[src/rtl/qk_score_scheduler_if.sv]
// qk_score_scheduler_if
// Groups the two streaming sides of the QK score scheduler into one bundle.
//   Dot-product side : q_idx/k_idx operand addresses, dp_vld_out/dp_rdy_in issue
//                      handshake, dp_vld_in/dp_rdy_out/s_in result handshake.
//   Downstream side  : score_vld_out/score_rdy_in handshake, s_out score and its
//                      s_row/s_col/s_last tag.
// The master modport is the scheduler. The slave modport is its surroundings:
// the dot-product unit and the softmax stage.
interface qk_score_scheduler_if #(
    parameter int ROW_W     = 3,
    parameter int COL_W     = 3,
    parameter int INT_WIDTH = 16
);
    logic [ROW_W-1:0]     q_idx;
    logic [COL_W-1:0]     k_idx;
    logic                 dp_vld_out;
    logic                 dp_rdy_in;
    logic                 dp_rdy_out;
    logic                 dp_vld_in;
    logic [INT_WIDTH-1:0] s_in;
    logic                 score_vld_out;
    logic                 score_rdy_in;
    logic [INT_WIDTH-1:0] s_out;
    logic [ROW_W-1:0]     s_row;
    logic [COL_W-1:0]     s_col;
    logic                 s_last;

    modport master (
        output q_idx, k_idx, dp_vld_out, dp_rdy_out,
        output score_vld_out, s_out, s_row, s_col, s_last,
        input  dp_rdy_in, dp_vld_in, s_in, score_rdy_in
    );

    modport slave (
        input  q_idx, k_idx, dp_vld_out, dp_rdy_out,
        input  score_vld_out, s_out, s_row, s_col, s_last,
        output dp_rdy_in, dp_vld_in, s_in, score_rdy_in
    );
endinterface

[src/rtl/qk_score_scheduler.sv]
// qk_score_scheduler
// Walks one Q tile x K tile in row-major order and feeds (q_idx, k_idx) pairs
// to the QK dot-product unit. Each issued pair leaves a {row, col, last} tag in
// a small in-order FIFO. Returning scores are matched to that FIFO head and
// forwarded downstream with their tag.
// Ports:
//   clk, rst      clock and synchronous active-high reset
//   start         launch a tile (IDLE only); n_q/n_k are latched with it
//   n_q, n_k      valid Q / K rows in this tile (0 gives an empty tile)
//   busy          high while issuing or draining
//   done          one-cycle pulse when the tile completes
//   err           sticky: a score arrived with no outstanding tag
//   bus           dot-product and downstream handshakes (master side)
module qk_score_scheduler #(
    parameter int BR        = 8,
    parameter int BC        = 8,
    parameter int TAG_DEPTH = 4,
    parameter int INT_WIDTH = 16,
    parameter int ROW_W     = (BR > 1) ? $clog2(BR) : 1,
    parameter int COL_W     = (BC > 1) ? $clog2(BC) : 1
) (
    input  logic                 clk,
    input  logic                 rst,
    input  logic                 start,
    input  logic [ROW_W:0]       n_q,
    input  logic [COL_W:0]       n_k,
    output logic                 busy,
    output logic                 done,
    output logic                 err,
    qk_score_scheduler_if.master bus
);
    localparam int PTR_W = $clog2(TAG_DEPTH);
    localparam int TAG_W = ROW_W + COL_W + 1;
    localparam logic [PTR_W:0] CNT_FULL = (PTR_W + 1)'(TAG_DEPTH);

    typedef enum logic [1:0] {IDLE, ISSUE, DRAIN, DONE} state_t;

    state_t           state;
    logic [ROW_W:0]   nq_r;
    logic [COL_W:0]   nk_r;
    logic [ROW_W-1:0] q_cnt;
    logic [COL_W-1:0] k_cnt;

    logic [TAG_W-1:0] tag_mem [TAG_DEPTH];
    logic [PTR_W-1:0] wr_ptr;
    logic [PTR_W-1:0] rd_ptr;
    logic [PTR_W:0]   tag_cnt;
    logic [TAG_W-1:0] head;

    logic tag_full;
    logic tag_empty;
    logic issue_fire;
    logic pop_fire;
    logic k_last;
    logic last_pair;

    // Full/empty come from the registered count only. A same-cycle pop does
    // not make room for a push.
    assign tag_full  = (tag_cnt == CNT_FULL);
    assign tag_empty = (tag_cnt == '0);

    assign bus.dp_vld_out = (state == ISSUE) && !tag_full;
    assign issue_fire     = bus.dp_vld_out && bus.dp_rdy_in;
    assign bus.q_idx      = q_cnt;
    assign bus.k_idx      = k_cnt;

    assign k_last    = ({1'b0, k_cnt} == nk_r - 1'b1);
    assign last_pair = k_last && ({1'b0, q_cnt} == nq_r - 1'b1);

    // The dot-product passes its ready straight through, so stalling
    // downstream also stalls the dot-product output.
    assign bus.dp_rdy_out    = bus.score_rdy_in;
    assign bus.score_vld_out = bus.dp_vld_in && !tag_empty;
    assign pop_fire          = bus.score_vld_out && bus.score_rdy_in;

    assign head       = tag_mem[rd_ptr];
    assign bus.s_out  = bus.s_in;
    assign bus.s_row  = head[TAG_W-1 -: ROW_W];
    assign bus.s_col  = head[COL_W:1];
    assign bus.s_last = head[0];

    // Tile sequencer. done and busy are registered and set on the state
    // transitions, so they line up exactly with the DONE and ISSUE/DRAIN states.
    always_ff @(posedge clk) begin
        if (rst) begin
            state <= IDLE;
            nq_r  <= '0;
            nk_r  <= '0;
            q_cnt <= '0;
            k_cnt <= '0;
            busy  <= 1'b0;
            done  <= 1'b0;
        end else begin
            done <= 1'b0;
            unique case (state)
                IDLE: begin
                    if (start) begin
                        nq_r  <= n_q;
                        nk_r  <= n_k;
                        q_cnt <= '0;
                        k_cnt <= '0;
                        if (n_q == '0 || n_k == '0) begin
                            state <= DONE;
                            done  <= 1'b1;
                        end else begin
                            state <= ISSUE;
                            busy  <= 1'b1;
                        end
                    end
                end
                ISSUE: begin
                    if (issue_fire) begin
                        if (k_last) begin
                            k_cnt <= '0;
                            q_cnt <= q_cnt + 1'b1;
                        end else begin
                            k_cnt <= k_cnt + 1'b1;
                        end
                        if (last_pair) begin
                            state <= DRAIN;
                        end
                    end
                end
                DRAIN: begin
                    if (tag_empty && !bus.score_vld_out) begin
                        state <= DONE;
                        busy  <= 1'b0;
                        done  <= 1'b1;
                    end
                end
                DONE: begin
                    state <= IDLE;
                end
                default: begin
                    state <= IDLE;
                end
            endcase
        end
    end

    // In-flight tag FIFO. The storage is also cleared so the tag outputs read
    // zero after reset. A result with no tag is dropped and latches err.
    always_ff @(posedge clk) begin
        if (rst) begin
            for (int i = 0; i < TAG_DEPTH; i++) begin
                tag_mem[i] <= '0;
            end
            wr_ptr  <= '0;
            rd_ptr  <= '0;
            tag_cnt <= '0;
            err     <= 1'b0;
        end else begin
            if (issue_fire) begin
                tag_mem[wr_ptr] <= {q_cnt, k_cnt, last_pair};
                wr_ptr          <= wr_ptr + 1'b1;
            end
            if (pop_fire) begin
                rd_ptr <= rd_ptr + 1'b1;
            end
            unique case ({issue_fire, pop_fire})
                2'b10:   tag_cnt <= tag_cnt + 1'b1;
                2'b01:   tag_cnt <= tag_cnt - 1'b1;
                default: tag_cnt <= tag_cnt;
            endcase
            if (bus.dp_vld_in && tag_empty) begin
                err <= 1'b1;
            end
        end
    end
endmodule

[src/flat_wrapper.sv]
// flat-port wrapper written by rule: the top's interface ports become plain ports
module qk_score_scheduler_flat 
#(
    parameter int BR        = 8,
    parameter int BC        = 8,
    parameter int TAG_DEPTH = 4,
    parameter int INT_WIDTH = 16,
    parameter int ROW_W     = (BR > 1) ? $clog2(BR) : 1,
    parameter int COL_W     = (BC > 1) ? $clog2(BC) : 1
)
  (clk, rst, start, n_q, n_k, busy, done, err, bus_q_idx, bus_k_idx, bus_dp_vld_out, bus_dp_rdy_out, bus_score_vld_out, bus_s_out, bus_s_row, bus_s_col, bus_s_last, bus_dp_rdy_in, bus_dp_vld_in, bus_s_in, bus_score_rdy_in);
  qk_score_scheduler_if #(.ROW_W(ROW_W), .COL_W(COL_W), .INT_WIDTH(INT_WIDTH)) bus_i ();
  input  logic clk;
  input  logic rst;
  input  logic start;
  input  logic [ROW_W:0] n_q;
  input  logic [COL_W:0] n_k;
  output logic busy;
  output logic done;
  output logic err;
  output wire logic [$bits(bus_i.q_idx)-1:0] bus_q_idx;
  output wire logic [$bits(bus_i.k_idx)-1:0] bus_k_idx;
  output wire logic [$bits(bus_i.dp_vld_out)-1:0] bus_dp_vld_out;
  output wire logic [$bits(bus_i.dp_rdy_out)-1:0] bus_dp_rdy_out;
  output wire logic [$bits(bus_i.score_vld_out)-1:0] bus_score_vld_out;
  output wire logic [$bits(bus_i.s_out)-1:0] bus_s_out;
  output wire logic [$bits(bus_i.s_row)-1:0] bus_s_row;
  output wire logic [$bits(bus_i.s_col)-1:0] bus_s_col;
  output wire logic [$bits(bus_i.s_last)-1:0] bus_s_last;
  input wire logic [$bits(bus_i.dp_rdy_in)-1:0] bus_dp_rdy_in;
  input wire logic [$bits(bus_i.dp_vld_in)-1:0] bus_dp_vld_in;
  input wire logic [$bits(bus_i.s_in)-1:0] bus_s_in;
  input wire logic [$bits(bus_i.score_rdy_in)-1:0] bus_score_rdy_in;
  assign bus_q_idx = bus_i.q_idx;
  assign bus_k_idx = bus_i.k_idx;
  assign bus_dp_vld_out = bus_i.dp_vld_out;
  assign bus_dp_rdy_out = bus_i.dp_rdy_out;
  assign bus_score_vld_out = bus_i.score_vld_out;
  assign bus_s_out = bus_i.s_out;
  assign bus_s_row = bus_i.s_row;
  assign bus_s_col = bus_i.s_col;
  assign bus_s_last = bus_i.s_last;
  assign bus_i.dp_rdy_in = bus_dp_rdy_in;
  assign bus_i.dp_vld_in = bus_dp_vld_in;
  assign bus_i.s_in = bus_s_in;
  assign bus_i.score_rdy_in = bus_score_rdy_in;
  qk_score_scheduler #(.BR(BR), .BC(BC), .TAG_DEPTH(TAG_DEPTH), .INT_WIDTH(INT_WIDTH), .ROW_W(ROW_W), .COL_W(COL_W)) u_core (.clk(clk), .rst(rst), .start(start), .n_q(n_q), .n_k(n_k), .busy(busy), .done(done), .err(err), .bus(bus_i));
endmodule
[config.mk]
export PLATFORM = asap7
export DESIGN_NAME = qk_score_scheduler_flat
export DESIGN_NICKNAME = d
export VERILOG_FILES = /design/src/rtl/qk_score_scheduler_if.sv /design/src/rtl/qk_score_scheduler.sv /design/src/flat_wrapper.sv
export SDC_FILE = /design/constraint.sdc
export NUM_CORES = 1
export LEC_CHECK = 0
export ABC_CLOCK_PERIOD_IN_PS = 290
export BUFFER_PORTS_ARGS = -buffer_cell BUFx2_ASAP7_75t_R
export CAP_MARGIN = 30
export CORE_AREA = 1.5 1.5 12.1 12.3
export CORNER = TC
export DETAILED_ROUTE_END_ITERATION = 10
export DIE_AREA = 0 0 13.6 13.8
export PLACE_DENSITY = 0.65
export RECOVER_POWER = 100
export REMOVE_ABC_BUFFERS = 1
export SYNTH_ARGS = -nofsm -noshare
export SYNTH_HDL_FRONTEND = slang
export SYNTH_SLANG_ARGS = --single-unit
[constraint.sdc]
# times in ps, capacitances in fF
create_clock -name clk -period 290 [get_ports clk]
set_input_delay 14.5 -clock clk [delete_from_list [all_inputs] [get_ports clk]]
set_output_delay 14.5 -clock clk [all_outputs]
set_load 2 [all_outputs]
[asap7_excerpts/config.mk]
# From asap7/config.mk (excerpt)
# The design's config.mk overrides what is set with ?=.
export DONT_USE_CELLS          = *x1p*_ASAP7* *xp*_ASAP7*
export DONT_USE_CELLS          += SDF* ICG*
export MIN_ROUTING_LAYER       ?= M2
export MIN_CLK_ROUTING_LAYER   ?= M4
export MAX_ROUTING_LAYER       ?= M7
[asap7_excerpts/tech.lef]
# From asap7/lef/asap7_tech_1x_201209.lef (excerpt)
LAYER M2
  TYPE ROUTING ;
  DIRECTION HORIZONTAL ;
  WIDTH 0.018 ;
  PITCH 0.045 0.036 ;
END M2
LAYER M3
  TYPE ROUTING ;
  DIRECTION VERTICAL ;
  PITCH 0.036 ;
  WIDTH 0.018 ;
END M3
LAYER M4
  TYPE ROUTING ;
  DIRECTION HORIZONTAL ;
  PITCH 0.048 ;
  WIDTH 0.024 ;
END M4
LAYER M5
  TYPE ROUTING ;
  DIRECTION VERTICAL ;
  PITCH 0.048 ;
  WIDTH 0.024 ;
END M5
LAYER M6
  TYPE ROUTING ;
  DIRECTION HORIZONTAL ;
  PITCH 0.064 ;
  WIDTH 0.032 ;
END M6
LAYER M7
  TYPE ROUTING ;
  DIRECTION VERTICAL ;
  PITCH 0.064 ;
  WIDTH 0.032 ;
  TYPE ROUTING ;
  DIRECTION VERTICAL ;
END M7
# From asap7/lef/asap7sc7p5t_28_R_1x_220121a.lef (excerpt)
SITE asap7sc7p5t
  CLASS CORE ;
  SIZE 0.054 BY 0.270 ;
END asap7sc7p5t
[asap7_excerpts/setRC.tcl]
# From asap7/setRC.tcl (excerpt)
# kohm/um and fF/um, for estimates until the routed wires are extracted.
set_layer_rc -layer M2 -resistance 4.62311E-02 -capacitance 1.84542E-01
set_layer_rc -layer M3 -resistance 3.63251E-02 -capacitance 1.53955E-01
set_layer_rc -layer M4 -resistance 2.03083E-02 -capacitance 1.89434E-01
set_layer_rc -layer M5 -resistance 1.93005E-02 -capacitance 1.71593E-01
set_layer_rc -layer M6 -resistance 1.18619E-02 -capacitance 1.76146E-01
set_layer_rc -layer M7 -resistance 1.25311E-02 -capacitance 1.47030E-01
set_wire_rc -signal -resistance 3.23151E-02 -capacitance 1.73323E-01
set_wire_rc -clock -resistance 5.13971E-02 -capacitance 1.44549E-01
[asap7_excerpts/cells.lib]
/* Parts of the Liberty data used for synthesis and timing (excerpt, values as in the source). It
   holds, for a selection of cell families, the type with the most total area after synthesis (run
   1). Some cells of the worst setup path after layout (run 1) are included. Delay tables are given
   for some arcs of that path, cut to the rows and columns near its slews and loads. Further tables
   are examples, with their first few index points only. Units and nominal conditions, the same in
   each file, are given once. Everything else is left out. */
/* asap7/lib/NLDM/asap7sc7p5t_AO_RVT_TT_nldm_211120.lib.gz */
library (asap7sc7p5t_AO_RVT_TT_nldm_211120) {
  delay_model : table_lookup;
  capacitive_load_unit (1,ff);
  leakage_power_unit : "1pW";
  time_unit : "1ps";
  voltage_unit : "1V";
  input_threshold_pct_fall : 50;
  input_threshold_pct_rise : 50;
  nom_temperature : 25;
  nom_voltage : 0.7;
  output_threshold_pct_fall : 50;
  output_threshold_pct_rise : 50;
  slew_lower_threshold_pct_fall : 10;
  slew_lower_threshold_pct_rise : 10;
  slew_upper_threshold_pct_fall : 90;
  slew_upper_threshold_pct_rise : 90;
  operating_conditions (PVT_0P7V_25C) {
    process : 1;
    temperature : 25;
    voltage : 0.7;
  }
  cell (AO21x1_ASAP7_75t_R) {
    area : 0.08748;
    leakage_power () {
      value : 121.333;
    }
    pin (Y) {
      direction : output;
      function : "(A1 * A2) + (B)";
      max_capacitance : 46.08;
    }
    pin (A1) {
      direction : input;
      capacitance : 0.556025;
    }
    pin (A2) {
      direction : input;
      capacitance : 0.57002;
    }
    pin (B) {
      direction : input;
      capacitance : 0.570737;
    }
  }
}
/* asap7/lib/NLDM/asap7sc7p5t_INVBUF_RVT_TT_nldm_220122.lib.gz */
library (asap7sc7p5t_INVBUF_RVT_TT_nldm_211120) {
  cell (BUFx2_ASAP7_75t_R) {
    area : 0.0729;
    leakage_power () {
      value : 136.426;
    }
    pin (Y) {
      direction : output;
      function : "A";
      max_capacitance : 92.16;
    }
    pin (A) {
      direction : input;
      capacitance : 0.534279;
    }
  }
}
/* asap7/lib/NLDM/asap7sc7p5t_OA_RVT_TT_nldm_211120.lib.gz */
library (asap7sc7p5t_OA_RVT_TT_nldm_211120) {
  lu_table_template (delay_template_7x7_x1) {
    variable_1 : input_net_transition;
    variable_2 : total_output_net_capacitance;
  }
  cell (OAI21x1_ASAP7_75t_R) {
    area : 0.11664;
    leakage_power () {
      value : 140.085;
    }
    pin (Y) {
      direction : output;
      function : "(!A1 * !A2) + (!B)";
      max_capacitance : 46.08;
      timing () {
        related_pin : "A2";
        timing_sense : negative_unate;
        timing_type : combinational;
        cell_rise (delay_template_7x7_x1) {
          index_1 ("40, 80");
          index_2 ("0.72, 1.44");
          values ( \
            "17.7709, 21.4119", \
            "22.9054, 27.3503" \
          );
        }
      }
    }
    pin (A1) {
      direction : input;
      capacitance : 1.1124;
    }
    pin (A2) {
      direction : input;
      capacitance : 0.952497;
    }
    pin (B) {
      direction : input;
      capacitance : 1.25069;
    }
  }
}
/* asap7/lib/NLDM/asap7sc7p5t_SEQ_RVT_TT_nldm_220123.lib */
library (asap7sc7p5t_SEQ_RVT_TT_nldm_220123) {
  lu_table_template (delay_template_7x7) {
    variable_1 : input_net_transition;
    variable_2 : total_output_net_capacitance;
  }
  power_lut_template (passive_power_template_7x1) {
    variable_1 : input_transition_time;
  }
  cell (DFFHQNx1_ASAP7_75t_R) {
    area : 0.2916;
    leakage_power () {
      value : 229.737;
    }
    pin (QN) {
      direction : output;
      function : "IQN";
      max_capacitance : 46.08;
    }
    pin (CLK) {
      direction : input;
      capacitance : 0.474736;
      internal_power () {
        when : "(!D * !QN)";
        fall_power (passive_power_template_7x1) {
          index_1 ("5, 10, 20");
          values ( \
            "0.573837, 0.570405, 0.564506" \
          );
        }
      }
    }
    pin (D) {
      direction : input;
      capacitance : 0.558822;
    }
    ff (IQN,IQNN) {
      clocked_on : "CLK";
      next_state : "!D";
    }
  }
  cell (DFFHQNx2_ASAP7_75t_R) {
    area : 0.30618;
    pin (QN) {
      direction : output;
      function : "IQN";
      max_capacitance : 92.16;
      timing () {
        related_pin : "CLK";
        timing_sense : non_unate;
        timing_type : rising_edge;
        cell_fall (delay_template_7x7) {
          index_1 ("20, 40, 80, 160");
          index_2 ("5.76, 11.52, 23.04");
          values ( \
            "77.445, 91.1746, 113.219", \
            "83.1076, 96.8401, 118.874", \
            "90.9239, 104.661, 126.75", \
            "101.313, 115.049, 137.086" \
          );
        }
      }
    }
    pin (CLK) {
      direction : input;
      capacitance : 0.474859;
    }
    pin (D) {
      direction : input;
      capacitance : 0.559029;
    }
    ff (IQN,IQNN) {
      clocked_on : "CLK";
      next_state : "!D";
    }
  }
}
/* asap7/lib/NLDM/asap7sc7p5t_SIMPLE_RVT_TT_nldm_211120.lib.gz */
library (asap7sc7p5t_SIMPLE_RVT_TT_nldm_211120) {
  lu_table_template (delay_template_7x7_x1) {
    variable_1 : input_net_transition;
    variable_2 : total_output_net_capacitance;
  }
  cell (NAND2x2_ASAP7_75t_R) {
    area : 0.1458;
    pin (Y) {
      direction : output;
      function : "(!A) + (!B)";
      max_capacitance : 92.16;
      timing () {
        related_pin : "A";
        timing_sense : negative_unate;
        timing_type : combinational;
        cell_rise (delay_template_7x7_x1) {
          index_1 ("40, 80");
          index_2 ("1.44, 2.88, 5.76");
          values ( \
            "21.1904, 25.2834, 32.0861", \
            "28.903, 34.6813, 43.8463" \
          );
        }
      }
    }
    pin (A) {
      direction : input;
      capacitance : 1.92205;
    }
    pin (B) {
      direction : input;
      capacitance : 2.03952;
    }
  }
  cell (OR3x1_ASAP7_75t_R) {
    area : 0.08748;
    leakage_power () {
      value : 98.7865;
    }
    pin (Y) {
      direction : output;
      function : "(A) + (B) + (C)";
      max_capacitance : 46.08;
    }
    pin (A) {
      direction : input;
      capacitance : 0.591509;
    }
    pin (B) {
      direction : input;
      capacitance : 0.553062;
    }
    pin (C) {
      direction : input;
      capacitance : 0.553348;
    }
  }
  cell (OR4x1_ASAP7_75t_R) {
    area : 0.10206;
    pin (Y) {
      direction : output;
      function : "(A) + (B) + (C) + (D)";
      max_capacitance : 46.08;
      timing () {
        related_pin : "D";
        timing_sense : positive_unate;
        timing_type : combinational;
        cell_fall (delay_template_7x7_x1) {
          index_1 ("20, 40, 80");
          index_2 ("5.76, 11.52, 23.04");
          values ( \
            "61.2706, 80.98, 118.685", \
            "64.6341, 84.3385, 122.039", \
            "70.0989, 89.9795, 127.712" \
          );
        }
      }
    }
    pin (A) {
      direction : input;
      capacitance : 0.596175;
    }
    pin (B) {
      direction : input;
      capacitance : 0.551855;
    }
    pin (C) {
      direction : input;
      capacitance : 0.547777;
    }
    pin (D) {
      direction : input;
      capacitance : 0.567232;
    }
  }
}
# --- After elaboration in Yosys (flattened, before gate mapping) ---
# Memories as Yosys holds them, arrays and structs flattened. A register that Yosys moved wholly into a read port is not among the register bits.
# Index checks and enable logic that the tools add are counted.
word_totals:
  ram_bits: 28
  out_inout_bits: 35
  word_cells: 90
  in_bits: 30
  ff_bits: 26
  mem_count: 1
classes:
  n_eq_ne: 14
  n_mux: 32
  add_sub_neg: 8
  reduce_logical: 24
memory_table:
  columns: ["name", "words", "width", "rd", "rd_clocked_by_memory_dff", "wr", "line_no", "rtl"]
  rows:
  - ["u_core.tag_mem", 4, 7, 1, 1, 4, "qk_score_scheduler.sv:44", "logic [TAG_W-1:0] tag_mem [TAG_DEPTH];"]
op_table:
  columns: ["op", "count"]
  rows:
  - ["3-bit case mux with 2 select lines", 3]
  - ["2-bit 2-to-1 mux", 8]
  - ["3-bit 2-to-1 mux", 5]
  - ["1-bit 2-to-1 mux", 12]
  - ["4-bit AND reduction", 3]
  - ["3-bit by 1-bit adder with 3-bit output (second input constant)", 3]
  - ["3-bit by 4-bit == test with 1-bit output", 2]
  - ["4-bit zero test", 2]
  - ["2-bit by 1-bit inequality test with 1-bit output (second input constant)", 4]
  - ["2-bit case mux with 4 select lines", 1]
  - ["4-bit by 1-bit subtractor with 4-bit output (second input constant)", 2]
  - ["1-bit logical AND", 7]
  - ["7-bit 2-to-1 mux", 1]
  - ["7-bit OR reduction", 1]
  - ["2-bit == test (second input constant)", 3]
  - ["2-bit nonzero test", 3]
  - ["2-bit by 1-bit adder with 2-bit output (second input constant)", 2]
  - ["2-bit by 1-bit == test with 1-bit output (second input constant)", 2]
  - ["2-bit inequality test (second input constant)", 2]
  - ["1-bit case mux with 2 select lines", 2]
  - ["3-bit == test (second input constant)", 1]
  - ["1-bit zero test", 3]
  - ["3-bit zero test", 1]
  - ["3-bit AND reduction", 1]
  - ["other kinds (4)", 4]

# --- Depth between registers and ports, before layout ---
# Gate-level depths: netlist (run 1).
depth:
  ltp_word: 9
  depth_mapped: 9
  mapped_depth_nobuf: 6

# --- Worst setup path after synthesis (run 1) ---
# OpenSTA, ideal clock, no wires.
synth_timing:
  kind: "register to register"
  startpoint: "register u_core.state[0]"
  endpoint: "register u_core.k_cnt[1] (netlist: u_core.bus.k_idx[1])"
  setup_time_ps: 20.2
  t_required_ps: 269.8
  stages_incl_launch_ff: 9
  synth_period_minus_slack_ps: 273.8
  path_slack_ps: 16.2
  arrival_time_ps: 253.6
  n_path_buf: 2
  cell_sequence: "DFFHQNx1 INVx3 OA211x2 BUFx6f AO21x1 BUFx6f NAND2x2 XNOR2x1 AND3x2"
synth_via:
  elab_chain_cells: 5
  word_cells_on_any_way: 9
  classes_between: "eq/ne: 3; mux: 1; reduce/logical: 5"
synth_rtl:
  columns: ["element", "line_no", "rtl"]
  rows:
  - ["start, declared", "qk_score_scheduler.sv:38", "state_t state;"]
  - ["start signal, assigned", "qk_score_scheduler.sv:86", "state <= IDLE;"]
  - ["start signal, assigned", "qk_score_scheduler.sv:103", "state <= DONE;"]
  - ["start signal, assigned", "qk_score_scheduler.sv:106", "state <= ISSUE;"]
  - ["2-bit by 1-bit == test with 1-bit output", "qk_score_scheduler.sv:62", "assign bus.dp_vld_out = (state == ISSUE) && !tag_full;"]
  - ["1-bit logical AND", "qk_score_scheduler.sv:62", null]
  - ["named net bus_dp_vld_out", "flat_wrapper.sv:23", "output wire logic [$bits(bus_i.dp_vld_out)-1:0] bus_dp_vld_out;"]
  - ["1-bit logical AND", "qk_score_scheduler.sv:63", "assign issue_fire = bus.dp_vld_out && bus.dp_rdy_in;"]
  - ["2-bit by 1-bit inequality test with 1-bit output (no line)", null, null]
  - ["3-bit AND reduction (no line)", null, null]
  - ["end signal, assigned", "qk_score_scheduler.sv:117", "k_cnt <= k_cnt + 1'b1;"]
  - ["end, declared", "qk_score_scheduler.sv:42", "logic [COL_W-1:0] k_cnt;"]
# The timed path passes the listed nets, and every way through them passes these cells.
# A chain may end at the register's enable or synchronous reset.

# --- Use of the excerpt's cells after synthesis (run 1) ---
synth_cell_usage:
  columns: ["lib_cell", "count", "area_um2"]
  rows:
  - ["DFFHQNx1", 56, 16.330]
  - ["OAI21x1", 24, 2.799]
  - ["OR3x1", 27, 2.362]
  - ["BUFx2", 31, 2.260]
  - ["AO21x1", 22, 1.925]
  - ["OR4x1", 7, 0.714]
  - ["NAND2x2", 2, 0.292]
  - ["types not in the excerpt (26)", 177, 17.015]
  - ["total", 346, 43.696]

# --- Slew, load and delay along the final worst setup path (run 1) ---
# With extracted wires. A load is pins plus wire; the timer also models wire resistance, so a delay can differ from the table's value at that load.
layout_launch:
  kind: "register to register"
  launch_clk_at_ps: 60.5
layout_path_arcs:
  columns: ["lib_cell", "arc", "edge_in_out", "input_wire_delay_ps", "input_transition_ps", "load_cap_fF", "cell_delay_ps"]
  rows:
  - ["DFFHQNx2", "CLK -> QN", "rise -> fall", 0.0, 52.4, 6.78, 87.8]
  - ["NAND2x2", "A -> Y", "fall -> rise", 0.2, 44.9, 1.42, 22.1]
  - ["OA211x2", "A2 -> Y", "rise -> rise", 0.1, 21.5, 4.29, 37.8]
  - ["NAND2x1", "B -> Y", "rise -> fall", 0.4, 27.8, 3.34, 21.1]
  - ["OR4x1", "D -> Y", "fall -> fall", 0.3, 27.9, 8.44, 71.2]
  - ["OAI21x1", "A2 -> Y", "fall -> rise", 1.0, 69.2, 0.61, 20.9]
layout_capture:
  arrival_time_ps: 323.5
  t_required_ps: 334.3
  path_slack_ps: 10.8

==> results of run 1 <==
cell usage in the layout (no fill, tap or decap), types with 12 or more instances in the layout:
cell / netlist / layout
BUFx2: 31 / 56
AND2x2: 12 / 12
OAI21x1: 24 / 24
OA211x2: 21 / 21
DFFHQNx1: 56 / 54
OR3x1: 27 / 27
INVx1: 40 / 40
AO21x1: 22 / 21
NAND2x1: 15 / 16
AND3x1: 13 / 13
state kept, by name, indices dropped and copies added, names as in the netlist, named ones only:
name / count
u_core.state: 2
u_core.nq_r: 4
u_core.nk_r: 4
u_core.rd_ptr: 2
u_core.wr_ptr: 2
u_core.bus.q_idx: 3
u_core.busy: 1
u_core.tag_mem: 28
u_core.done: 1
u_core.err: 1
u_core.bus.k_idx: 3
u_core.tag_cnt: 3
per-layer routing:
| layer | vias to the layer above | part of all wire [%] | wire [µm] | track usage, % |
|---|---|---|---|---|
| M4 | 36 | 9.3 | 75 | 2.41 |
| M3 | 116 | 47 | 377 | 10.2 |
| M2 | 1598 | 40 | 323 | 11.6 |
| M1 | 1197 | - | - | - |
| M6 | 0 | 1.2 | 10 | 0.570 |
| M7 | - | 0 | 0 | 0 |
| M5 | 14 | 2.8 | 23 | 1.05 |
critical path: cells and delay by family, from the launching register on:
| family | cells | cell delay [ps] |
|---|---|---|
| and+or+nand+nor | 3 | 114 |
| DFF | 1 | 88 |
| AOI/OAI and AO/OA | 2 | 59 |
cells by family after synthesis:
group | Yosys count | synth area share (%)
AND/OR/NAND/NOR | 111 | 24.5
AO/OA/AOI/OAI | 86 | 21.9
flip-flops | 56 | 37.4
XOR/XNOR | 12 | 4.47
buffers and inverters | 81 | 11.8
timing repair:
action,in CTS,in global routing
resized for setup,1,6
setup endpoints to repair,1,24
endpoints found under the hold margin,14,6
setup buffers,0,0
hold buffers,6,6
power groups by stage:
stage	clock, mW	combinational (mW)	sequential (mW)
after global routing	0.124	0.165	0.271
after floorplan	0	0.114	0.285
after global placement	0	0.155	0.280
after CTS	0.118	0.158	0.270
final	0.115	0.157	0.270
after detailed placement	0	0.157	0.280
layout make-up:
type / count / area (µm²)
flip-flops and latches: 56 / 16.4
inverters: 41 / 1.82
repair buffers: 58 / 4.36
clock buffers: 6 / 0.569
well taps: 78 / 2.27
clock inverters: 2 / 0.219
multi-input cells: 209 / 22.2
fillers: 565 / 63.7
worst paths after layout:
path	from	end	slack [ps]	cells after the start
setup / recovery	u_core.tag_cnt[0]	u_core.tag_mem[0][6]	11	5
hold / removal	bus_dp_rdy_in	u_core.wr_ptr[1]	6	4
setup reg to reg	u_core.tag_cnt[0]	u_core.tag_mem[0][6]	11	5
hold reg to reg	u_core.tag_mem[3][1]	u_core.tag_mem[3][1]	52	1
==> results.py, run 1 <==
metrics = {
    "placed_design": {
        "place_area_um2": 46.2,
        "hpwl_um": 599,
        "port_buffers": 32,
        "place_congestion": 0.543,
        "preCtsSetupSlack_ps": 6.80,
        "dpl.cell_count": 430,
    },
    "routing": {
        "drtPass1Iterations": 3,
        "route.detailed.drc": 0,
        "wire_per_inst_um": 1.80,
        "ant_nets": 0,
        "viasPerCell": 6.58,
        "vias": 2961,
        "first_iter_violations": 40,
        "wl_um": 809,
    },
    "floorplanning": {
        "die_y_um": 13.8,
        "num_rows": 39,
        "dieWidth_um": 13.6,
        "core_area_um2": 111,
        "die_area_um2": 188,
        "ios": 65,
        "start_util_pct": 39.2,
    },
    "synth": {
        "synth_cells": 346,
        "netlist_area_um2": 43.7,
        "synth_seq_cells": 56,
        "netlist_top_cells_area": "DFFHQNx1 (37%), OAI21x1 (6.4%), OA211x2 (5.6%)",
        "syn_area_per_cell_um2": 0.126,
        "synthArstFlopShare_pct": 0,
        "synth_common_cells": "DFFHQNx1 (56), INVx1 (40), BUFx2 (31)",
        "ys_warn_count": 1,
        "synth_most_common_cell": "DFFHQNx1",
        "synth_ff_type": "DFFHQNx1",
        "synth.top_cell.area_share_pct": 37.4,
        "synth_cell_types": 33,
        "synth_top_area_cell": "DFFHQNx1",
        "ys_seq_area_share_pct": 37.4,
    },
    "clock_tree": {
        "clk_pin_slew_worst_paths_ps": 52,
        "cts_buffer_depth": 2,
        "cts_num_sinks": 56,
        "cts_tree": "built",
        "insertion_delay_ps": 62,
        "htreeDepth": 2,
        "cts_buffers": 5,
        "clock-root-buffer": "BUFx2",
    },
    "power_and_ir_drop": {
        "pwr-share-seq_pct": 49.8,
        "finalPower_mw": 0.542,
        "power_leakage_nw": 44.0,
        "p_clk_share_pct": 21.3,
        "share_comb_of_total_power_pct": 28.9,
        "swShare_pct": 31.6,
        "internal_power_mw": 0.371,
        "p_switching_mw": 0.171,
        "ir_drop_v": 0.00331,
        "powerDensity_nw_per_um2": 11300,
    },
    "sta": {
        "finalClockSkew_ps": 7.06,
        "finalHoldWorstSlack_ps": 5.52,
        "relSlewSlack_pct": 68.1,
        "timing.fmax_mhz": 3580,
        "tightest_slew_ps": 102,
        "post-route-min-period_ps": 279,
        "fin_crit_sh_pct": 96.3,
        "hold_viol": 0,
        "finalMaxSlewViolations": 0,
        "setup_tns_ps": 0,
        "layout_setup_ws_ps": 10.8,
        "rsz0062_at_grt": "false",
        "setup_viol": 0,
    },
    "global_route": {
        "grt_usage_pct": 5.23,
        "grt_overflow": 0,
        "grt_max_degree": 29,
        "grt_pass1_vias": 2718,
        "grt_pass1_wl_mm": 1.29,
    },
    "worst_setup_path": {
        "critPathCaptureType": "register",
        "critPathMaxFanout": 7,
        "path_cells": "NAND2x2 -> OA211x2 -> NAND2x1 -> OR4x1 -> OAI21x1",
        "startpoint_type": "register",
        "cp_data_required_time_ps": 334,
        "crit_type": "reg -> reg",
        "crit_arrival_ps": 324,
        "critPathMaxStageDelay_ps": 88,
        "cp_slowest_cell": "DFFHQNx2",
    },
    "cells_and_area": {
        "area_delta_synth_final_pct": 9.34,
        "fin_util_pct": 42.9,
        "antenna_cells": 0,
        "nets": 401,
        "layout-drive-gt1-share_pct": 37.9,
        "fin_cells": 450,
        "final_area_um2": 47.8,
    },
    "outcome": {
        "status": "complete, no violations",
    },
    "run": {
        "maxCapViolCount": 0,
    },
    "worst_hold_path": {
        "hold_path.class": "in -> reg",
    },
}
No activity file was read; power rests on OpenSTA's default activity.
==> run 2: changes to the inputs <==
--- a/config.mk
+++ b/config.mk
@@ -13,5 +13,5 @@
 export DETAILED_ROUTE_END_ITERATION = 10
 export DIE_AREA = 0 0 13.6 13.8
-export PLACE_DENSITY = 0.65
+export PLACE_DENSITY = 0.61
 export RECOVER_POWER = 100
 export REMOVE_ABC_BUFFERS = 1
==> constraint.sdc (replaced) <==
# times in ps, capacitances in fF
create_clock -name clk -period 290 [get_ports clk]
set_input_delay 29 -clock clk [delete_from_list [all_inputs] [get_ports clk]]
set_output_delay 29 -clock clk [all_outputs]
set_load 2 [all_outputs]
==> run 2 against run 1 <==
  * Core utilization rose by 0.43 points
  * Hold slack improved by 0.70 ps
  * Die area did not move
  * Routed wire length rose by 1.6%
  * Clock skew rose by 2.0 ps
==> results.py, run 2 (synthesis gave the netlist of run 1 again) <==
metrics = {
    "global_route": {
        "grt_usage_pct": 5.03,
        "grt_pass1_vias": 2648,
        "grt_max_degree": 29,
        "grt_overflow": 0,
        "grt_pass1_wl_mm": 1.24,
    },
    "worst_setup_path": {
        "crit_arrival_ps": 256,
        "startpoint_type": "register",
        "crit_type": "reg -> out",
        "cp_data_required_time_ps": 261,
        "r2r_start": "u_core.tag_cnt[1]",
        "critPathMaxFanout": 7,
        "critPathCaptureType": "output pin",
    },
    "outcome": {
        "status": "complete, no violations",
    },
    "routing": {
        "route.detailed.drc": 0,
        "vias": 2923,
        "viasPerCell": 6.57,
        "first_iter_violations": 84,
        "ant_nets": 0,
        "wire_per_inst_um": 1.85,
        "drtPass1Iterations": 3,
        "wl_um": 822,
    },
    "floorplanning": {
        "start_util_pct": 39.2,
        "core_area_um2": 111,
        "die_area_um2": 188,
        "dieWidth_um": 13.6,
        "num_rows": 39,
        "die_y_um": 13.8,
        "ios": 65,
    },
    "cells_and_area": {
        "final_cell_mix": "DFFHQNx1 (56), BUFx2 (41), INVx1 (40)",
        "area_delta_synth_final_pct": 10.4,
        "seqCellArea_um2": 16.3,
        "fin_util_pct": 43.3,
        "fin_cells": 445,
        "layout_commonest_cell": "DFFHQNx1",
        "largest-register": "u_core.tag_mem",
        "reg_top3": "u_core.tag_mem: 28 flops, u_core.nk_r: 4 flops, u_core.nq_r: 4 flops",
        "layout-drive-gt1-share_pct": 37.3,
        "multi_input_area_um2": 22.2,
        "largest_register_ffs": 28,
        "fillers": 586,
        "nets": 396,
        "antenna_cells": 0,
    },
    "power_and_ir_drop": {
        "power_leakage_nw": 45.9,
        "swShare_pct": 31.0,
        "p_clk_share_pct": 24.8,
        "p_switching_mw": 0.176,
        "ir_drop_v": 0.00334,
        "internal_power_mw": 0.390,
        "share_comb_of_total_power_pct": 27.9,
        "powerDensity_nw_per_um2": 11700,
        "pwr-share-seq_pct": 47.4,
    },
    "sta": {
        "setup_tns_ps": 0,
        "setup_viol": 0,
        "fin_crit_sh_pct": 98.2,
        "timing.fmax_mhz": 3510,
        "hold_viol": 0,
        "relSlewSlack_pct": 68.8,
        "rsz0062_at_grt": "true",
        "tightest_slew_ps": 100,
        "layout_setup_ws_ps": 5.24,
        "finalMaxSlewViolations": 0,
        "post-route-min-period_ps": 285,
        "finalClockSkew_ps": 9.06,
    },
    "clock_tree": {
        "cts_buffers": 5,
        "clock-root-buffer": "BUFx2",
        "cts_num_sinks": 56,
        "htreeDepth": 2,
        "cts_tree": "built",
        "clk_pin_slew_worst_paths_ps": 56,
        "cts_buffer_depth": 2,
        "insertion_delay_ps": 64,
    },
    "placed_design": {
        "port_buffers": 32,
        "dpl.cell_count": 431,
        "hpwl_um": 595,
        "preCtsSetupSlack_ps": 15.4,
        "place_congestion": 0.535,
    },
    "run": {
        "maxCapViolCount": 0,
    },
    "worst_hold_path": {
        "hold_start": "start",
        "hold_path.class": "in -> reg",
    },
}
==> run 2: layout make-up <==
cell class,count,area share [%]
Clock inverter,2,0.937
Clock buffer,6,1.66
Sequential cell,56,33.8
Timing Repair Buffer,53,9.00
Multi-Input combinational cell,209,46.1
Tap cell,78,4.71
Inverter,41,3.78
==> run 2: power groups by stage <==
stage          sequential, mW  combinational, mW  clock [mW]
2_1_floorplan           0.285              0.114           0
3_3_place_gp            0.279              0.158           0
3_5_place_dp            0.279              0.159           0
4_1_cts                 0.268              0.160       0.142
5_1_grt                 0.270              0.166       0.149
6_report                0.268              0.158       0.140
==> run 2: final timing paths <==
kind                     endpoint  slack (ps)  depth (start not counted)
max reg2reg     u_core.tag_cnt[2]           9                          7
min reg2reg  u_core.tag_mem[3][1]          52                          1
max                  bus_s_row[0]           5                          6
min               u_core.state[1]           6                          3
==> run 2: through the flow <==
step / hold WS, ps / power (mW) / instance area [µm²]
after floorplan: 26.2 / 0.399 / 40.4
after global placement: 52.2 / 0.437 / 46.3
after detailed placement: 52.6 / 0.438 / 46.3
after CTS: 0.156 / 0.570 / 47.7
after global routing: 1.76 / 0.585 / 48.3
final: 6.22 / 0.566 / 48.3
==> run 2: metal layers <==
metal,vias up,wire (µm),GRT usage (%)
M2,1577,345,11.7
M4,34,75,2.63
M3,110,367,9.03
M1,1188,-,-
M7,-,0,0
M6,0,10,0.570
M5,14,23,1.11
==> run 2: critical path, stage by stage, from the launching register on <==
cell and delay (ps):
DFFHQNx1 68, BUFx3 26, BUFx6f 23, NOR2x1 11, AO21x1 25, AO21x1 21
BUFx3 19
==> run 2: timing repair <==
item,4_1_cts,5_1_grt
setup buffers,0,1
endpoints found under the setup margin,7,9
gates cloned,0,3
endpoints found under the hold margin,1,1
hold buffers,1,1
resized for setup,4,17
pin swaps,0,2
==> run 3: changes to the inputs <==
ABC_CLOCK_PERIOD_IN_PS = 310   (was 290)
clock period = 310 ps   (was 290 ps; I/O delays follow)
==> run 3 against run 2 <==
  * Register-to-register slack improved by 8 ps
  * Die area stayed put
  * First-iteration DRC count rose by 11%
  * Via count down 0.72%
  * Non-clock buffer count down 7
  * Hold slack got worse by 3.0 ps
  * Largest cell class unchanged
==> results.py, run 3 (synthesis gave the netlist of run 1 again) <==
metrics = {
    "power_and_ir_drop": {
        "internal_power_mw": 0.389,
        "swShare_pct": 29.1,
        "powerDensity_nw_per_um2": 11600,
        "pwr-share-seq_pct": 45.8,
        "p_switching_mw": 0.160,
        "p_clk_share_pct": 28.5,
        "finalPower_mw": 0.549,
        "ir_drop_v": 0.00485,
        "share_comb_of_total_power_pct": 25.6,
        "power_leakage_nw": 43.8,
    },
    "clock_tree": {
        "clock-root-buffer": "BUFx2",
        "htreeDepth": 2,
        "cts_buffers": 5,
        "insertion_delay_ps": 62,
        "clk_pin_slew_worst_paths_ps": 56,
        "cts_buffer_depth": 2,
        "cts_num_sinks": 56,
        "cts_tree": "built",
    },
    "cells_and_area": {
        "final_cell_mix": "DFFHQNx1 (56), BUFx2 (45), INVx1 (40)",
        "antenna_cells": 0,
        "layout_commonest_cell": "DFFHQNx1",
        "largest-register": "u_core.tag_mem",
        "largest_register_ffs": 28,
        "area_delta_synth_final_pct": 8.18,
        "reg_top3": "u_core.tag_mem: 28 flops, u_core.nk_r: 4 flops, u_core.nq_r: 4 flops",
        "final_area_um2": 47.3,
        "layout-drive-gt1-share_pct": 34.4,
        "nets": 389,
        "fillers": 575,
    },
    "routing": {
        "wirelength_m2_um": 337,
        "drtPass1Iterations": 2,
        "m3_length_um": 371,
        "wl_um": 811,
        "route.detailed.drc": 0,
        "first_iter_violations": 93,
        "wl_m4_um": 69,
        "vias": 2902,
        "wire_per_inst_um": 1.85,
        "ant_nets": 0,
        "viasPerCell": 6.63,
    },
    "sta": {
        "setup_tns_ps": 0,
        "relSlewSlack_pct": 68.0,
        "tightest_slew_ps": 102,
        "post-route-min-period_ps": 293,
        "timing.fmax_mhz": 3420,
        "finalMaxSlewViolations": 0,
        "rsz0062_at_grt": "false",
        "setup_viol": 0,
        "hold_viol": 0,
        "fin_crit_sh_pct": 94.4,
        "finalClockSkew_ps": 7.38,
    },
    "global_route": {
        "grt_overflow": 0,
        "grt_max_degree": 29,
        "grt_pass1_vias": 2661,
        "grt_usage_pct": 5.19,
        "grt_pass1_wl_mm": 1.28,
    },
    "worst_setup_path": {
        "r2r_cells": 5,
        "r2r_end": "u_core.bus.q_idx[2]",
        "critPathCaptureType": "register",
        "critPathMaxFanout": 9,
        "cp_data_required_time_ps": 360,
        "crit_type": "reg -> reg",
        "startpoint_type": "register",
        "crit_arrival_ps": 342,
        "reg2reg_slack_ps": 17,
        "r2r_start": "u_core.tag_cnt[0]",
    },
    "worst_hold_path": {
        "hold_path.class": "in -> reg",
        "whs_endpoint": "u_core.err",
        "min_path_cells": 3,
        "hold_start": "bus_dp_vld_in",
    },
    "floorplanning": {
        "core_area_um2": 111,
        "start_util_pct": 39.2,
        "die_y_um": 13.8,
        "ios": 65,
        "die_area_um2": 188,
        "num_rows": 39,
        "dieWidth_um": 13.6,
    },
    "placed_design": {
        "port_buffers": 32,
        "place_area_um2": 46.1,
        "hpwl_um": 603,
        "place_congestion": 0.547,
    },
    "outcome": {
        "status": "complete, no violations",
    },
    "run": {
        "maxCapViolCount": 0,
    },
}
run 3: changes by cell type in the layout (fill, tap and decap cells not counted), sizes merged:
cell     change
CKINVDC      -1
BUF          -6
run 3: worst max path at each step:
stage,start,to,cells after the start,slack (ps)
finish,u_core.tag_cnt[0],u_core.bus.q_idx[2],5,17
global route,register,bus_s_col[0],5,4
detailed placement,u_core.tag_cnt[0],u_core.tag_cnt[2],6,27
floorplan,u_core.state[0],u_core.bus.k_idx[1],6,33
CTS,register,bus_s_col[2],5,7
global placement,u_core.tag_cnt[0],u_core.bus.k_idx[1],6,33
run 3: final cells by class:
cell class | count | area, µm² | area share (%)
Timing Repair Buffer | 46 | 3.47 | 7.34
Clock buffer | 7 | 1.24 | 2.62
Inverter | 41 | 1.82 | 3.86
Sequential cell | 56 | 16.3 | 34.5
Tap cell | 78 | 2.27 | 4.81
Multi-Input combinational cell | 209 | 22.0 | 46.6
Clock inverter | 1 | 0.102 | 0.216
run 3: critical path, stage by stage (launching register included):
cell and delay [ps]:
DFFHQNx1 89, NAND2x2 25, OA211x2 38, AO21x1 53
AND5x1 51, AO21x2 22
run 3: metrics by stage:
step	util (%)	setup WS, ps	std cells	hold WS (ps)
6_report	42.4	17.3	438	3.19
5_1_grt	42.4	3.99	438	1.24
4_1_cts	42.6	6.75	438	2.41
3_5_place_dp	41.4	26.9	429	52.6
3_3_place_gp	41.4	33.1	429	52.2
2_1_floorplan	-	33.0	306	28.2
run 3: timing repair:
| action | CTS | global route |
|---|---|---|
| hold buffers | 1 | 0 |
| setup buffers | 0 | 0 |
| resized for setup | 0 | 3 |
| endpoints found under the setup margin | 0 | 7 |
| hold endpoints to repair | 1 | 0 |
run 3: routing by layer:
metal / GRT usage (%) / part of all wire (%) / vias up
M1: - / - / 1174
M2: 11.7 / 42 / 1572
M3: 10.0 / 46 / 104
M4: 2.43 / 8.5 / 38
M5: 0.876 / 2.6 / 14
M6: 0.570 / 1.2 / 0
M7: 0 / 0 / -
run 3: power groups by stage:
stage	clock network (mW)	registers [mW]	logic (mW)
2_1_floorplan	0	0.266	0.107
3_3_place_gp	0	0.262	0.143
3_5_place_dp	0	0.262	0.143
4_1_cts	0.158	0.252	0.144
5_1_grt	0.163	0.253	0.148
6_report	0.157	0.252	0.141
